## src/rtl/fm_mem_pkg.sv

```systemverilog
// rtl/fm_mem_pkg.sv - shared types for the feature-map memory arbiter
package fm_mem_pkg;

  localparam int DATA_BITS = 8;

  typedef enum logic [1:0] {
    OWN_NONE = 2'd0,
    OWN_CONV = 2'd1,
    OWN_FC   = 2'd2,
    OWN_HOST = 2'd3
  } owner_e;

  typedef enum logic [2:0] {
    IDLE       = 3'd0,
    GRANT_CONV = 3'd1,
    GRANT_FC   = 3'd2,
    GRANT_HOST = 3'd3,
    DRAIN      = 3'd4
  } arb_state_e;

  function automatic owner_e state_owner(arb_state_e s);
    case (s)
      GRANT_CONV: return OWN_CONV;
      GRANT_FC:   return OWN_FC;
      GRANT_HOST: return OWN_HOST;
      default:    return OWN_NONE;
    endcase
  endfunction

endpackage

```

## src/rtl/fm_mem_arbiter_if.sv

```systemverilog
// rtl/fm_mem_arbiter_if.sv - requester and memory port bundles of the arbiter
// Host signals exist only when MEM_ARB_HOST_PORT_EN is defined.
interface fm_mem_arbiter_if #(
  parameter int ADDRESS_BITS = 16,
  parameter int COLS_MAC     = 4,
  parameter int INPUTS_MAC   = 6
);
  localparam int DW = fm_mem_pkg::DATA_BITS;

  logic                                      conv_req;
  logic                                      conv_gnt;
  logic [COLS_MAC-1:0]                       conv_en_w;
  logic [COLS_MAC-1:0][DW-1:0]               conv_of_write;
  logic [COLS_MAC-1:0][ADDRESS_BITS-1:0]     conv_of_w_address;
  logic [INPUTS_MAC-1:0][ADDRESS_BITS-1:0]   conv_if_address;

  logic                                      fc_req;
  logic                                      fc_gnt;
  logic [COLS_MAC-1:0]                       fc_en_w;
  logic [COLS_MAC-1:0][DW-1:0]               fc_of_write;
  logic [COLS_MAC-1:0][ADDRESS_BITS-1:0]     fc_of_w_address;
  logic [INPUTS_MAC-1:0][ADDRESS_BITS-1:0]   fc_if_address;

`ifdef MEM_ARB_HOST_PORT_EN
  logic                                      host_req;
  logic                                      host_gnt;
  logic                                      host_en_w;
  logic [DW-1:0]                             host_of_write;
  logic [ADDRESS_BITS-1:0]                   host_of_w_address;
`endif

  logic [COLS_MAC-1:0]                       mem_en_w;
  logic [COLS_MAC-1:0][DW-1:0]               mem_of_write;
  logic [COLS_MAC-1:0][ADDRESS_BITS-1:0]     mem_of_w_address;
  logic [INPUTS_MAC-1:0][ADDRESS_BITS-1:0]   mem_if_address;

  modport master (
`ifdef MEM_ARB_HOST_PORT_EN
    output host_req, host_en_w, host_of_write, host_of_w_address,
    input  host_gnt,
`endif
    output conv_req, conv_en_w, conv_of_write, conv_of_w_address, conv_if_address,
    output fc_req, fc_en_w, fc_of_write, fc_of_w_address, fc_if_address,
    input  conv_gnt, fc_gnt,
    input  mem_en_w, mem_of_write, mem_of_w_address, mem_if_address
  );

  modport slave (
`ifdef MEM_ARB_HOST_PORT_EN
    input  host_req, host_en_w, host_of_write, host_of_w_address,
    output host_gnt,
`endif
    input  conv_req, conv_en_w, conv_of_write, conv_of_w_address, conv_if_address,
    input  fc_req, fc_en_w, fc_of_write, fc_of_w_address, fc_if_address,
    output conv_gnt, fc_gnt,
    output mem_en_w, mem_of_write, mem_of_w_address, mem_if_address
  );

endinterface

```

## src/rtl/fm_mem_port_mux.sv

```systemverilog
// rtl/fm_mem_port_mux.sv - combinational owner-to-memory bundle select
// Host lane-0 path present only with MEM_ARB_HOST_PORT_EN.
module fm_mem_port_mux
  import fm_mem_pkg::*;
#(
  parameter int ADDRESS_BITS = 16,
  parameter int COLS_MAC     = 4,
  parameter int INPUTS_MAC   = 6
) (
  input  owner_e                                    owner,
  input  logic [COLS_MAC-1:0]                       conv_en_w,
  input  logic [COLS_MAC-1:0][DATA_BITS-1:0]        conv_of_write,
  input  logic [COLS_MAC-1:0][ADDRESS_BITS-1:0]     conv_of_w_address,
  input  logic [INPUTS_MAC-1:0][ADDRESS_BITS-1:0]   conv_if_address,
  input  logic [COLS_MAC-1:0]                       fc_en_w,
  input  logic [COLS_MAC-1:0][DATA_BITS-1:0]        fc_of_write,
  input  logic [COLS_MAC-1:0][ADDRESS_BITS-1:0]     fc_of_w_address,
  input  logic [INPUTS_MAC-1:0][ADDRESS_BITS-1:0]   fc_if_address,
`ifdef MEM_ARB_HOST_PORT_EN
  input  logic                                      host_en_w,
  input  logic [DATA_BITS-1:0]                      host_of_write,
  input  logic [ADDRESS_BITS-1:0]                   host_of_w_address,
`endif
  output logic [COLS_MAC-1:0]                       mem_en_w,
  output logic [COLS_MAC-1:0][DATA_BITS-1:0]        mem_of_write,
  output logic [COLS_MAC-1:0][ADDRESS_BITS-1:0]     mem_of_w_address,
  output logic [INPUTS_MAC-1:0][ADDRESS_BITS-1:0]   mem_if_address
);

  // Unowned and draining periods present an all-zero bundle so no stray write lands.
  always_comb begin
    mem_en_w         = '0;
    mem_of_write     = '0;
    mem_of_w_address = '0;
    mem_if_address   = '0;
    case (owner)
      OWN_CONV: begin
        mem_en_w         = conv_en_w;
        mem_of_write     = conv_of_write;
        mem_of_w_address = conv_of_w_address;
        mem_if_address   = conv_if_address;
      end
      OWN_FC: begin
        mem_en_w         = fc_en_w;
        mem_of_write     = fc_of_write;
        mem_of_w_address = fc_of_w_address;
        mem_if_address   = fc_if_address;
      end
`ifdef MEM_ARB_HOST_PORT_EN
      OWN_HOST: begin
        mem_en_w[0]         = host_en_w;
        mem_of_write[0]     = host_of_write;
        mem_of_w_address[0] = host_of_w_address;
      end
`endif
      default: ;
    endcase
  end

endmodule

```

## src/rtl/fm_mem_arbiter.sv

```systemverilog
// rtl/fm_mem_arbiter.sv - round-robin owner arbiter for the shared feature-map memory port
// Optional host requester with strict IDLE priority under MEM_ARB_HOST_PORT_EN.
module fm_mem_arbiter
  import fm_mem_pkg::*;
#(
  parameter int ADDRESS_BITS = 16,
  parameter int COLS_MAC     = 4,
  parameter int INPUTS_MAC   = 6,
  parameter int DRAIN_CYCLES = 1
) (
  input  logic              clk,
  input  logic              rst,
  fm_mem_arbiter_if.slave   bus,
  output logic [1:0]        owner,
  output logic              busy,
  output logic              proto_err
);

  localparam logic [7:0] DRAIN_LOAD = 8'(DRAIN_CYCLES - 1);

  arb_state_e state, state_nxt;
  owner_e     last_owner, last_owner_nxt;
  owner_e     owner_q, owner_nxt;
  logic [7:0] drain_cnt, drain_cnt_nxt;
  logic       conv_gnt_q, fc_gnt_q;
  logic       stray_write;
`ifdef MEM_ARB_HOST_PORT_EN
  logic       host_gnt_q;
`endif

  always_comb begin
    state_nxt      = state;
    last_owner_nxt = last_owner;
    drain_cnt_nxt  = drain_cnt;
    case (state)
      IDLE: begin
`ifdef MEM_ARB_HOST_PORT_EN
        if (bus.host_req) begin
          state_nxt = GRANT_HOST;
        end else
`endif
        // On a tie the engine that did not own the port last time wins.
        if (bus.conv_req && (!bus.fc_req || last_owner == OWN_FC)) begin
          state_nxt      = GRANT_CONV;
          last_owner_nxt = OWN_CONV;
        end else if (bus.fc_req) begin
          state_nxt      = GRANT_FC;
          last_owner_nxt = OWN_FC;
        end
      end
      GRANT_CONV: begin
        if (!bus.conv_req) begin
          state_nxt     = DRAIN;
          drain_cnt_nxt = DRAIN_LOAD;
        end
      end
      GRANT_FC: begin
        if (!bus.fc_req) begin
          state_nxt     = DRAIN;
          drain_cnt_nxt = DRAIN_LOAD;
        end
      end
`ifdef MEM_ARB_HOST_PORT_EN
      GRANT_HOST: begin
        if (!bus.host_req) begin
          state_nxt     = DRAIN;
          drain_cnt_nxt = DRAIN_LOAD;
        end
      end
`endif
      DRAIN: begin
        if (drain_cnt == 8'd0) begin
          state_nxt = IDLE;
        end else begin
          drain_cnt_nxt = drain_cnt - 8'd1;
        end
      end
      default: state_nxt = IDLE;
    endcase
    owner_nxt = state_owner(state_nxt);
  end

  always_comb begin
    stray_write = ((|bus.conv_en_w) && !conv_gnt_q) || ((|bus.fc_en_w) && !fc_gnt_q);
`ifdef MEM_ARB_HOST_PORT_EN
    stray_write = stray_write || (bus.host_en_w && !host_gnt_q);
`endif
  end

  always_ff @(posedge clk or negedge rst) begin
    if (!rst) begin
      state      <= IDLE;
      last_owner <= OWN_FC;
      owner_q    <= OWN_NONE;
      drain_cnt  <= '0;
      conv_gnt_q <= 1'b0;
      fc_gnt_q   <= 1'b0;
      proto_err  <= 1'b0;
`ifdef MEM_ARB_HOST_PORT_EN
      host_gnt_q <= 1'b0;
`endif
    end else begin
      state      <= state_nxt;
      last_owner <= last_owner_nxt;
      owner_q    <= owner_nxt;
      drain_cnt  <= drain_cnt_nxt;
      conv_gnt_q <= (owner_nxt == OWN_CONV);
      fc_gnt_q   <= (owner_nxt == OWN_FC);
      proto_err  <= proto_err || stray_write;
`ifdef MEM_ARB_HOST_PORT_EN
      host_gnt_q <= (owner_nxt == OWN_HOST);
`endif
    end
  end

  assign bus.conv_gnt = conv_gnt_q;
  assign bus.fc_gnt   = fc_gnt_q;
`ifdef MEM_ARB_HOST_PORT_EN
  assign bus.host_gnt = host_gnt_q;
`endif
  assign owner = owner_q;
  assign busy  = (owner_q != OWN_NONE) || (state == DRAIN);

  fm_mem_port_mux #(
    .ADDRESS_BITS (ADDRESS_BITS),
    .COLS_MAC     (COLS_MAC),
    .INPUTS_MAC   (INPUTS_MAC)
  ) u_mux (
    .owner             (owner_q),
    .conv_en_w         (bus.conv_en_w),
    .conv_of_write     (bus.conv_of_write),
    .conv_of_w_address (bus.conv_of_w_address),
    .conv_if_address   (bus.conv_if_address),
    .fc_en_w           (bus.fc_en_w),
    .fc_of_write       (bus.fc_of_write),
    .fc_of_w_address   (bus.fc_of_w_address),
    .fc_if_address     (bus.fc_if_address),
`ifdef MEM_ARB_HOST_PORT_EN
    .host_en_w         (bus.host_en_w),
    .host_of_write     (bus.host_of_write),
    .host_of_w_address (bus.host_of_w_address),
`endif
    .mem_en_w          (bus.mem_en_w),
    .mem_of_write      (bus.mem_of_write),
    .mem_of_w_address  (bus.mem_of_w_address),
    .mem_if_address    (bus.mem_if_address)
  );

endmodule
```

## src/flat_wrapper.sv

```systemverilog
// flat-port wrapper written by rule: the top's interface ports become plain ports
module fm_mem_arbiter_flat import fm_mem_pkg::*;
#(
  parameter int ADDRESS_BITS = 16,
  parameter int COLS_MAC     = 4,
  parameter int INPUTS_MAC   = 6,
  parameter int DRAIN_CYCLES = 1
)
  (clk, rst, owner, busy, proto_err, bus_conv_req, bus_conv_en_w, bus_conv_of_write, bus_conv_of_w_address, bus_conv_if_address, bus_fc_req, bus_fc_en_w, bus_fc_of_write, bus_fc_of_w_address, bus_fc_if_address, bus_conv_gnt, bus_fc_gnt, bus_mem_en_w, bus_mem_of_write, bus_mem_of_w_address, bus_mem_if_address);
  fm_mem_arbiter_if #(.ADDRESS_BITS(ADDRESS_BITS), .COLS_MAC(COLS_MAC), .INPUTS_MAC(INPUTS_MAC)) bus_i ();
  input  logic clk;
  input  logic rst;
  output logic [1:0] owner;
  output logic busy;
  output logic proto_err;
  input wire logic [$bits(bus_i.conv_req)-1:0] bus_conv_req;
  input wire logic [$bits(bus_i.conv_en_w)-1:0] bus_conv_en_w;
  input wire logic [$bits(bus_i.conv_of_write)-1:0] bus_conv_of_write;
  input wire logic [$bits(bus_i.conv_of_w_address)-1:0] bus_conv_of_w_address;
  input wire logic [$bits(bus_i.conv_if_address)-1:0] bus_conv_if_address;
  input wire logic [$bits(bus_i.fc_req)-1:0] bus_fc_req;
  input wire logic [$bits(bus_i.fc_en_w)-1:0] bus_fc_en_w;
  input wire logic [$bits(bus_i.fc_of_write)-1:0] bus_fc_of_write;
  input wire logic [$bits(bus_i.fc_of_w_address)-1:0] bus_fc_of_w_address;
  input wire logic [$bits(bus_i.fc_if_address)-1:0] bus_fc_if_address;
  output wire logic [$bits(bus_i.conv_gnt)-1:0] bus_conv_gnt;
  output wire logic [$bits(bus_i.fc_gnt)-1:0] bus_fc_gnt;
  output wire logic [$bits(bus_i.mem_en_w)-1:0] bus_mem_en_w;
  output wire logic [$bits(bus_i.mem_of_write)-1:0] bus_mem_of_write;
  output wire logic [$bits(bus_i.mem_of_w_address)-1:0] bus_mem_of_w_address;
  output wire logic [$bits(bus_i.mem_if_address)-1:0] bus_mem_if_address;
  assign bus_i.conv_req = bus_conv_req;
  assign bus_i.conv_en_w = bus_conv_en_w;
  assign bus_i.conv_of_write = bus_conv_of_write;
  assign bus_i.conv_of_w_address = bus_conv_of_w_address;
  assign bus_i.conv_if_address = bus_conv_if_address;
  assign bus_i.fc_req = bus_fc_req;
  assign bus_i.fc_en_w = bus_fc_en_w;
  assign bus_i.fc_of_write = bus_fc_of_write;
  assign bus_i.fc_of_w_address = bus_fc_of_w_address;
  assign bus_i.fc_if_address = bus_fc_if_address;
  assign bus_conv_gnt = bus_i.conv_gnt;
  assign bus_fc_gnt = bus_i.fc_gnt;
  assign bus_mem_en_w = bus_i.mem_en_w;
  assign bus_mem_of_write = bus_i.mem_of_write;
  assign bus_mem_of_w_address = bus_i.mem_of_w_address;
  assign bus_mem_if_address = bus_i.mem_if_address;
  fm_mem_arbiter #(.ADDRESS_BITS(ADDRESS_BITS), .COLS_MAC(COLS_MAC), .INPUTS_MAC(INPUTS_MAC), .DRAIN_CYCLES(DRAIN_CYCLES)) u_core (.clk(clk), .rst(rst), .bus(bus_i), .owner(owner), .busy(busy), .proto_err(proto_err));
endmodule
```

## config.mk

```make
export PLATFORM = ihp-sg13g2
export DESIGN_NAME = fm_mem_arbiter_flat
export DESIGN_NICKNAME = d
export VERILOG_FILES = /design/src/rtl/fm_mem_pkg.sv /design/src/rtl/fm_mem_arbiter_if.sv /design/src/rtl/fm_mem_port_mux.sv /design/src/rtl/fm_mem_arbiter.sv /design/src/flat_wrapper.sv
export SDC_FILE = /design/constraint.sdc
export NUM_CORES = 1
export LEC_CHECK = 0
export BUFFER_PORTS_ARGS = -buffer_cell sg13g2_buf_2
export CAP_MARGIN = 20
export CORE_AREA = 25 25 179 182
export CTS_CLUSTER_DIAMETER = 40
export DETAILED_ROUTE_END_ITERATION = 12
export DIE_AREA = 0 0 204 207
export PLACE_DENSITY = 0.77
export SLEW_MARGIN = 20
export SYNTH_ARGS = -nofsm -noshare
export SYNTH_HDL_FRONTEND = slang
export SYNTH_SLANG_ARGS = --single-unit
```

## constraint.sdc

```tcl
create_clock -name clk -period 1.2 [get_ports clk]
set_input_delay 0.18 -clock clk [delete_from_list [all_inputs] [get_ports clk]]
set_output_delay 0.18 -clock clk [all_outputs]
set_load 0.02 [all_outputs]
```

### After elaboration in Yosys (flattened, before gate mapping)

Cells that the tools add are included.

| cells by class | value |
|---|---|
| add/subtract/negate cells | 1 |
| equal/unequal tests | 14 |
| muxes and demuxes | 17 |
| reductions and logical operators | 19 |

Operators with widths:

| operator | number |
|---|---|
| $pmux 96 s2 | 1 |
| $pmux 64 s2 | 1 |
| $pmux 32 s2 | 1 |
| $mux 8 | 3 |
| $pmux 8 s3 | 1 |
| $mux 3 | 5 |
| $pmux 3 s4 | 1 |
| $eq 3x2->1 const B | 3 |
| $logic_not 8->1 | 1 |
| $pmux 4 s2 | 1 |
| $reduce_or 4->1 | 2 |
| $sub 8x1->8 const B | 1 |
| $eq 2x2->1 const B | 3 |
| $eq 3x1->1 const B | 2 |
| $ne 2x2->1 const B | 3 |
| $pmux 2 s3 | 1 |
| $eq 2x1->1 const B | 2 |
| $logic_or 1x1->1 | 4 |
| $mux 2 | 2 |
| $reduce_and 4->1 | 1 |
| $reduce_bool 2->1 | 2 |
| $eq 3x3->1 const B | 1 |
| $logic_and 1x1->1 | 3 |
| $logic_not 1->1 | 3 |
| 3 further kinds | 3 |

| storage, ports and cells | value |
|---|---|
| register bits | 18 |
| bits of input ports | 396 |
| output and inout port bits | 202 |

### Logic depth before layout (Yosys ltp)

Gate-level depths: netlist of run 1.

| logic depth | value |
|---|---|
| depth after elaboration | 8 |
| gate-level depth with buffers | 7 |
| mapped depth without buffers | 4 |

### Cells and area by module

From an unflattened synthesis of run 1, not the netlist that was laid out.

| unflattened totals | value |
|---|---|
| cells, all modules | 739 |
| area total of the unflattened synthesis | 7,618.6 um2 |

Modules (own cells, without submodules):

| module | instances | cells each | area an instance (um2) | sequential area each (um2) |
|---|---|---|---|---|
| fm_mem_port_mux | 1 | 655 | 6,223.4 | 0.0 |
| fm_mem_arbiter | 1 | 84 | 1,395.2 | 685.8 |

### Least setup slack after synthesis of run 1

Ideal clock, no wire load.

| timing path | value |
|---|---|
| path kind | register -> output |
| start | register, netlist name u_core.bus.fc_gnt |
| end | output port bus_mem_en_w[0] |
| arrival time | 909 ps |
| required time | 1,020 ps |
| slack | 111 ps |
| stages on the path, launching flop included | 8 |
| path buffers | 4 |
| cell sequence | dfrbpq_1 -> buf_16 -> nor2b_2 -> buf_8 -> buf_8 -> buf_2 -> a22oi_1 -> inv_1 |

RTL lines:

| element | line | text |
|---|---|---|
| end: declaration | flat_wrapper.sv:28 | `output wire logic [$bits(bus_i.mem_en_w)-1:0] bus_mem_en_w;` |

### Worst setup path after layout of run 1

| timing path | value |
|---|---|
| start | register u_core.owner_q[0] (netlist: u_core.owner[0]) |
| end | output port bus_mem_if_address[69] |

| on the way | value |
|---|---|
| word-level cells in the longest chain between the ends | 2 |

Ends and longest elaborated chain:

| element | line | text |
|---|---|---|
| start: declaration | fm_mem_arbiter.sv:23 | `owner_e owner_q, owner_nxt;` |
| start signal: assignment | fm_mem_arbiter.sv:105 | `owner_q <= owner_nxt;` |
| $eq 2x2->1 / $eq 2x1->1 (equally long branches) | fm_mem_port_mux.sv:36 | `case (owner)` |
| $pmux 96 s2 (*) | fm_mem_port_mux.sv:36 |  |
| end: declaration | flat_wrapper.sv:31 | `output wire logic [$bits(bus_i.mem_if_address)-1:0] bus_mem_if_address;` |

Mark *: on every way between the ends. The rest lies on a longest branch, timed or not.

==> impl_metrics.toml, run 1 <==
[sta]
drv_slew = 0
skew_ps = 1.10
rsz0062_at_grt = "yes"
setup_viol = 12
fin_hold_ws_ps = 215
tns_ps = -315
fin_crit_sh_pct = 104
relSlewSlack_pct = 92.7
period_needed_ps = 1250
finalWorstSetupSlack_ps = -51.1
worstMarginPinSlew_ps = 184
hold_viol_final = 0
drv_fanout = 0
fmax_ghz = 0.799

[cells_and_area]
nFillCells = 1198
finalNetCount = 1576
n_antenna_cell = 0
drive_above_1_share_pct = 59.7
area_growth_pct = 163
design_area_um2 = 14200

[clocking]
clk_latency_ps = 130
path_clk_slew_ps = 30
clockBufferDepth = 2
htree_levels = 1
cts_tree = "done"
cts_buffers = 3
cts_hold_buf = 0
cts-root-buf = "buf_8"
numClockSinks = 14

[run_status]
status = "finished with violations"
violations = "negative setup slack"

[synthesis]
yosysChipArea_um2 = 5380
synth_commonest_cells = "inv_1 (201), a22oi_1 (197), buf_4 (27)"
yosys-top-cells-area = "a22oi_1 (40%), inv_1 (20%), dfrbpq_1 (13%)"
ys_ff_latch = 14
yosysSeqAreaShare_pct = 12.7
ys.flop_type = "dfrbpq_1"
postSynthCellCount = 528
ys_warn_count = 1
synth_mux_area_share_pct = 2.02
syn-cell-area_um2 = 5390
synth-compound-area-share_pct = 42.0
synth_top_area_share_pct = 39.7
synth_xor_area_share_pct = 0
synth_nets = 924
synth_most_common_cell = "inv_1"
synth_area_per_cell_um2 = 10.2
synthSimpleGateAreaFrac_pct = 8.30
synth.distinct_cells = 27
synth.largest_area_cell = "a22oi_1"
synth_comb_area_leader = "compound AO/OA/AOI/OAI gates"

[die]
fp-row-count = 41
io_pins = 598
die_x_um = 204
dieArea_um2 = 42200
start_util_pct = 22.7
n_tap_cell = 0
core_area_um2 = 23700
die_h_um = 207

[power]
vdd.ir_drop.worst_mv = 17.6
p_leak_uw = 0.816
seqPwrFrac_pct = 6.0
sw_frac_of_total_pct = 42.7
p_int_uw = 7790
comb_power_share_pct = 91.9
switching_power_uw = 5810
pwr_density_cell_nw_per_um2 = 961
power_frac_clock_pct = 2.1

[placement]
gp_congestion = 0.728
hpwl_um = 36900
post_dp_cell_area_um2 = 10900
pre_cts_slack_ps = -2.37
port-buffer-count = 597

[critical_path]
cp_data_arrival_time_ps = 1070
cp_num_buf_inv = 6
cp_cell_sequence = "nor2b_2 > buf_8 > buf_16 > buf_16 > buf_2 > a22oi_1 > inv_1 > buf_8"
r2r_start = "u_core.bus.fc_gnt"
critPathTopFamily = "buffers and inverters"
rr_worst_depth = 6
worstReg2RegEnd = "u_core.drain_cnt[3]"
max_stage_delay_ps = 190
reg2reg_slack_ps = 80
worst-path-max-fanout = 8
cp-start-kind = "flop"
crit_slowest_cell = "dfrbpq_2"
cp.required_ps = 1020
endpoint_kind = "output pin"
crit_type = "reg -> out"

[worst_hold_path]
worstHoldPathCells = 2
hold_path_class = "in -> reg"
holdCritStartpoint = "bus_fc_req"
hold_path_end = "u_core.last_owner[1]"

[global_route]
grt_overflow_total = 0
antenna_found_initial = 0
grt_max_degree = 9
grt_first_pass_wirelength_um = 52900
grt_pass1_vias = 6017
grtUsageTotal_pct = 11.6

[drt]
ant_nets = 0
metal3_length_um = 18300
wl_per_cell_um = 38.7
wirelength_metal2_um = 24000
routed_wl_um = 45600
drc_errors = 0
viasPerCell = 5.75
route.metal4.wl_um = 3230
drt_iter0_drc = 505
vias = 6779
first_pass_iters = 5
top_layer_used = "Metal5"

[job]
timing.max_cap.violations = 0
[sequential cells by signal (all words and copies together) (netlist names)]
register	count
u_core.owner	1
u_core.bus.fc_gnt	1
u_core.last_owner	2
u_core.drain_cnt	8
u_core.state	1
u_core.proto_err	1
[cell families (layout without fill, tap and decap cells)]
kind of cell	after synthesis	after routing
AO/OA/AOI/OAI	209	209
buffers and inverters	253	903
flip-flops	14	14
multiplexers	6	6
AND/OR/NAND/NOR	46	46
[per-layer routing]
layer / GRT usage, % / vias to the layer above
Metal1: - / 3103
Metal2: 29.4 / 3238
Metal3: 18.3 / 436
Metal4: 0.148 / 2
Metal5: 0 / -
[through the flow]
stage                     instances  util (%)  power [uW]
final                          1178      59.6       13600
after global routing           1178      59.6       14100
after CTS                      1171      48.6        9720
after detailed placement       1162      46.1        8720
after global placement         1162      46.1        8650
after floorplan                 528         -        5450
[cells in the final DEF, fill, tap and decap left out, types with 2 or more instances in the layout]
cell type,count
nand2b_1,2
buf_16,32
nor2_1,8
nor2b_2,2
a22oi_1,197
o21ai_1,4
nor2b_1,4
mux2_1,6
nand3_1,6
inv_1,190
inv_2,11
nand4_1,2
buf_4,7
buf_2,506
nand2_2,2
nor3_1,3
nand2_1,2
nor4_1,7
dfrbpq_2,2
a21oi_1,5
buf_8,137
a21o_1,3
dfrbpq_1,12
nor3_2,3
buf_1,20
and2_1,2
[power by group through the flow]
stage | Sequential (uW) | Combinational, uW | Clock, uW
2_1_floorplan | 814 | 4640 | 0
3_3_place_gp | 804 | 7840 | 0
3_5_place_dp | 808 | 7910 | 0
4_1_cts | 806 | 8620 | 294
5_1_grt | 819 | 13000 | 310
6_report | 810 | 12500 | 291
[how the worst max path moves through the flow]
stage	slack [ps]	startpoint	endpoint	depth (start not counted)
6_report	-50	u_core.owner[0]	bus_mem_if_address[69]	8
5_1_grt	-150	u_core.bus.fc_gnt	bus_mem_if_address[57]	7
4_1_cts	-10	u_core.owner[0]	bus_mem_if_address[55]	8
3_5_place_dp	-2	u_core.owner[0]	bus_mem_if_address[55]	7
3_3_place_gp	30	u_core.owner[0]	bus_mem_of_w_address[30]	6
2_1_floorplan	110	u_core.bus.fc_gnt	bus_mem_en_w[0]	7
[repair_timing]
item,CTS,global route
pin swaps,3,89
hold endpoints to repair,0,0
setup endpoints to repair,165,189
setup buffers,6,8
cloned,0,0
gates resized for setup,68,211
[cell type report]
type                            instances  area, um^2  area share (%)
Multi-Input combinational cell        261        2830            20.0
Inverter                              201        1110            7.87
Sequential cell                        14         689            4.87
Clock buffer                            3        70.8           0.500
Timing Repair Buffer                  699        9450            66.8
Note: power is estimated with default switching activity, not from simulation.
==> run 2, diff against run 1 <==
- CELL_PAD_IN_SITES_DETAIL_PLACEMENT: not set -> 0
- CELL_PAD_IN_SITES_GLOBAL_PLACEMENT: not set -> 1
- CORE_AREA: 25 25 179 182 -> 25 25 204 207
- DIE_AREA: 0 0 204 207 -> 0 0 229 232
- PLACE_DENSITY: 0.77 -> 0.93
==> impl_metrics.toml, run 2 (synthesis results as in run 1) <==
[job]
timing.max_cap.violations = 0

[drt]
route.metal4.wl_um = 2530
routed_wl_um = 47700
drc_errors = 0
viasPerCell = 5.63
vias = 6726
wirelength_metal2_um = 25200
wl_per_cell_um = 40.0
metal3_length_um = 20000
ant_nets = 0
first_pass_iters = 4
drt_iter0_drc = 613

[sta]
finalWorstSetupSlack_ps = -79.5
hold_viol_final = 0
fmax_ghz = 0.782
relSlewSlack_pct = 91.5
drv_slew = 0
setup_viol = 86
drv_fanout = 0
worstMarginPinSlew_ps = 214
fin_crit_sh_pct = 107
period_needed_ps = 1280
skew_ps = 3.07
rsz0062_at_grt = "yes"

[cells_and_area]
nFillCells = 1820
reg_top3 = "u_core.drain_cnt: 8 flops, u_core.last_owner: 2 flops"
area_growth_pct = 181
largest_reg_flops = 8
design_area_um2 = 15100
mostFrequentLayoutCells = "buf_2 (463), a22oi_1 (197), inv_1 (187), buf_8 (186), buf_16 (36)"
finalNetCount = 1592
fin_util_pct = 47.7
final_common_cell = "buf_2"
n_antenna_cell = 0
largest-register = "u_core.drain_cnt"
drive_above_1_share_pct = 59.8

[placement]
port-buffer-count = 597
hpwl_um = 39600
pre_cts_slack_ps = -180
post_dp_cell_area_um2 = 11000
gp_congestion = 0.673

[clocking]
cts-root-buf = "buf_8"
cts_tree = "done"
clk_latency_ps = 130
cts_hold_buf = 0
htree_levels = 1
cts_buffers = 3
numClockSinks = 14
path_clk_slew_ps = 30
clockBufferDepth = 2

[die]
dieArea_um2 = 53100
io_pins = 598
die_h_um = 232
die_x_um = 229
fp-row-count = 47
start_util_pct = 17.0
n_tap_cell = 0
core_area_um2 = 31700

[global_route]
grtUsageTotal_pct = 10.2
grt_max_degree = 9
antenna_found_initial = 0
grt_overflow_total = 0
grt_first_pass_wirelength_um = 57300
grt_pass1_vias = 6150

[critical_path]
cp_data_arrival_time_ps = 1100
crit_type = "reg -> out"
cp.required_ps = 1020
cp-start-kind = "flop"
worst-path-max-fanout = 8
endpoint_kind = "output pin"

[power]
power_uw = 14900
p_leak_uw = 1.27
vdd.ir_drop.worst_mv = 10.5
pwr_density_cell_nw_per_um2 = 986

[run_status]
status = "finished with violations"
violations = "negative setup slack"

[worst_hold_path]
hold_path_class = "in -> reg"
run 2: changes by cell type in the layout (fill, tap and decap cells not counted):
cell,previous run,this run
buf_4,7,4
inv_2,11,14
and2_2,0,1
buf_8,137,186
and2_1,2,1
inv_1,190,187
buf_16,32,36
buf_2,506,463
buf_1,20,29
run 2: final cells by class:
| class | instances | area [um^2] | area share [%] |
|---|---|---|---|
| clock buffers | 3 | 70.8 | 0.468 |
| inverters | 201 | 1120 | 7.40 |
| multi-input cells | 261 | 2830 | 18.7 |
| flip-flops and latches | 14 | 689 | 4.56 |
| repair buffers | 715 | 10400 | 68.9 |
run 2: metal layers:
layer,vias to the layer above,global-route usage [%],part of all wire (%)
Metal1,3142,-,-
Metal2,3235,25.9,53
Metal3,347,15.8,42
Metal4,2,0,5.3
Metal5,-,0,0.0021
run 2: path summary, 6_finish.rpt:
path	slack (ps)	startpoint	endpoint	depth (start not counted)
worst max-delay path	-80	u_core.owner[0]	bus_mem_if_address[83]	8
worst min-delay path	220	bus_fc_req	u_core.last_owner[1]	2
worst max register to register	50	u_core.owner[0]	u_core.drain_cnt[1]	7
worst min register to register	290	u_core.drain_cnt[7]	u_core.drain_cnt[7]	2
max in group asynchronous	620	rst	u_core.proto_err	2
min in group asynchronous	290	rst	u_core.drain_cnt[0]	1
run 2: report_power, final:
group / total [uW] / switching, uW / internal, uW
Sequential: 798 / 49.4 / 748
Combinational: 13800 / 5870 / 7950
Clock: 293 / 107 / 185
Total: 14900 / 6030 / 8880
run 2: critical path, cell delays in order, from the launching register on:
cell,delay [ps]
dfrbpq_2,180
buf_2,80
nor2b_2,110
buf_16,120
buf_16,70
buf_2,120
a22oi_1,120
inv_1,80
buf_8,90
run 2: through the flow:
step,hold slack (ps),TNS (ps),std cells
2_1_floorplan,252,0,528
3_3_place_gp,277,-54.6,1167
3_5_place_dp,279,-3390,1168
4_1_cts,208,-5840,1178
5_1_grt,211,-14180,1194
6_report,215,-1340,1194
run 2: repair_timing:
item                                    in CTS  in global routing
setup buffers                                7                 17
pin swaps                                   34                110
gates resized for setup                    182                169
endpoints found under the setup margin     186                199
==> run 3, diff against run 2 <==
- CORE_AREA: 25 25 204 207 -> 25 25 213 216
- DIE_AREA: 0 0 229 232 -> 0 0 238 241
- SYNTH_HIERARCHICAL: not set -> 1
==> impl_metrics.toml, run 3 <==
[clocking]
cts_buffers = 3
clk_latency_ps = 130
htree_levels = 1
cts_hold_buf = 0
cts-root-buf = "buf_8"
numClockSinks = 14
path_clk_slew_ps = 30
clockBufferDepth = 2
cts_tree = "done"

[die]
io_pins = 598
core_area_um2 = 35400
n_tap_cell = 0
start_util_pct = 21.5
fp-row-count = 50
dieArea_um2 = 57400
die_x_um = 238
die_h_um = 241

[drt]
first_pass_iters = 5
wl_per_cell_um = 31.8
vias = 7280
ant_nets = 0
drt_iter0_drc = 448
routed_wl_um = 45200
drc_errors = 0
viasPerCell = 5.13

[cells_and_area]
nFillCells = 2347
fin_util_pct = 40.2
finalNetCount = 1817
drive_above_1_share_pct = 49.6
area_growth_pct = 86.8
multi_input_area_um2 = 4930
reg_top3 = "u_core/drain_cnt: 8 flops, u_core/state: 3 flops, u_core/last_owner: 2 flops"
n_antenna_cell = 0
largest-register = "u_core/drain_cnt"
largest_reg_flops = 8
regArea_um2 = 689
mostFrequentLayoutCells = "buf_2 (632), o21ai_1 (201), inv_1 (200), nand3b_1 (198), buf_1 (53)"
design_area_um2 = 14200
final_common_cell = "buf_2"

[placement]
port-buffer-count = 597
hpwl_um = 40700
post_dp_cell_area_um2 = 13600
gp_congestion = 0.652
pre_cts_slack_ps = 2.39

[sta]
period_needed_ps = 1180
drv_fanout = 0
skew_ps = 0.203
worstMarginPinSlew_ps = 284
relSlewSlack_pct = 88.7
fin_hold_ws_ps = 231
drv_slew = 0
fmax_ghz = 0.846
setup_viol = 0
fin_crit_sh_pct = 98.6
hold_viol_final = 0
finalWorstSetupSlack_ps = 17.3
rsz0062_at_grt = "yes"

[synthesis]
syn-cell-area_um2 = 7620
synth_nets = 1135
ys_ff_latch = 14
synth_area_per_cell_um2 = 10.3
yosysSeqAreaShare_pct = 9.00
ys.flop_type = "dfrbpq_1"
synth_most_common_cell = "o21ai_1"
postSynthCellCount = 739
yosys-top-cells-area = "nand3b_1 (33%), o21ai_1 (24%), inv_1 (14%)"
ys_warn_count = 5
synth.distinct_cells = 28
synth.largest_area_cell = "nand3b_1"
synth_commonest_cells = "o21ai_1 (201), inv_1 (200), nand3b_1 (198)"
synth_top_area_share_pct = 33.0

[global_route]
grt_first_pass_wirelength_um = 61100
grt_pass1_vias = 7454
grtUsageTotal_pct = 9.63
grt_overflow_total = 0
antenna_found_initial = 0
grt_max_degree = 9

[power]
vdd.ir_drop.worst_mv = 5.93
p_leak_uw = 1.42
pwr_density_cell_nw_per_um2 = 568
power_uw = 8090

[critical_path]
cp_data_arrival_time_ps = 1000
endpoint_kind = "output pin"
cp-start-kind = "flop"
crit_type = "reg -> out"
cp.required_ps = 1020
worst-path-max-fanout = 7

[run_status]
status = "complete, no violations"

[worst_hold_path]
hold_path_class = "in -> reg"

[job]
timing.max_cap.violations = 0
==> run 3: worst max-delay path, cell delays in order, from the launching register on <==
cell	delay [ps]
dfrbpq_2	190
nand2b_2	130
buf_8	120
buf_16	90
buf_1	70
o21ai_1	130
buf_2	140
==> run 3: path summary, 6_finish.rpt <==
check	startpoint	cells past startpoint	slack, ps	to
worst max-delay path	u_core/state[0]	6	20	bus_mem_of_write[10]
worst min-delay path	bus_fc_req	2	230	u_core/last_owner[1]
worst max register to register	u_core/state[1]	6	170	u_core/drain_cnt[2]
worst min register to register	u_core/last_owner[0]	2	300	u_core/last_owner[0]
max in group asynchronous	rst	2	610	u_core/drain_cnt[4]
min in group asynchronous	rst	1	300	u_core/state[2]
==> run 3: routing by layer <==
layer / global-route usage (%) / wire [um]
Metal5: 0 / 9
Metal4: 0.113 / 863
Metal3: 17.0 / 22000
Metal2: 21.9 / 22200
==> run 3: cells by family after synthesis <==
group	share of synthesized area [%]
multiplexers	0.953
AND/OR/NAND/NOR	38.6
buffers and inverters	26.3
flip-flops	9.00
AO/OA/AOI/OAI	25.1
==> run 3: through the flow <==
stage               cells  TNS, ps
finish               1419        0
global route         1419    -2220
CTS                  1414     -515
detailed placement   1410        0
global placement     1410        0
floorplan             739        0
==> run 3: cell type report <==
type / count / area share [%]
Multi-Input combinational cell: 456 / 34.7
Sequential cell: 14 / 4.84
Clock buffer: 3 / 0.497
Timing Repair Buffer: 746 / 52.4
Inverter: 200 / 7.65
==> run 3: power breakdown <==
group          total, uW  internal (uW)  switching (uW)
logic               7050           3400            3650
clock network        289            184             103
registers            750            714            36.4
total               8090           4300            3790
==> run 3: timing repair <==
action / CTS / global route
setup buffers: 1 / 5
resized for setup: 22 / 67
pin swaps: 0 / 24
endpoints found under the setup margin: 180 / 175
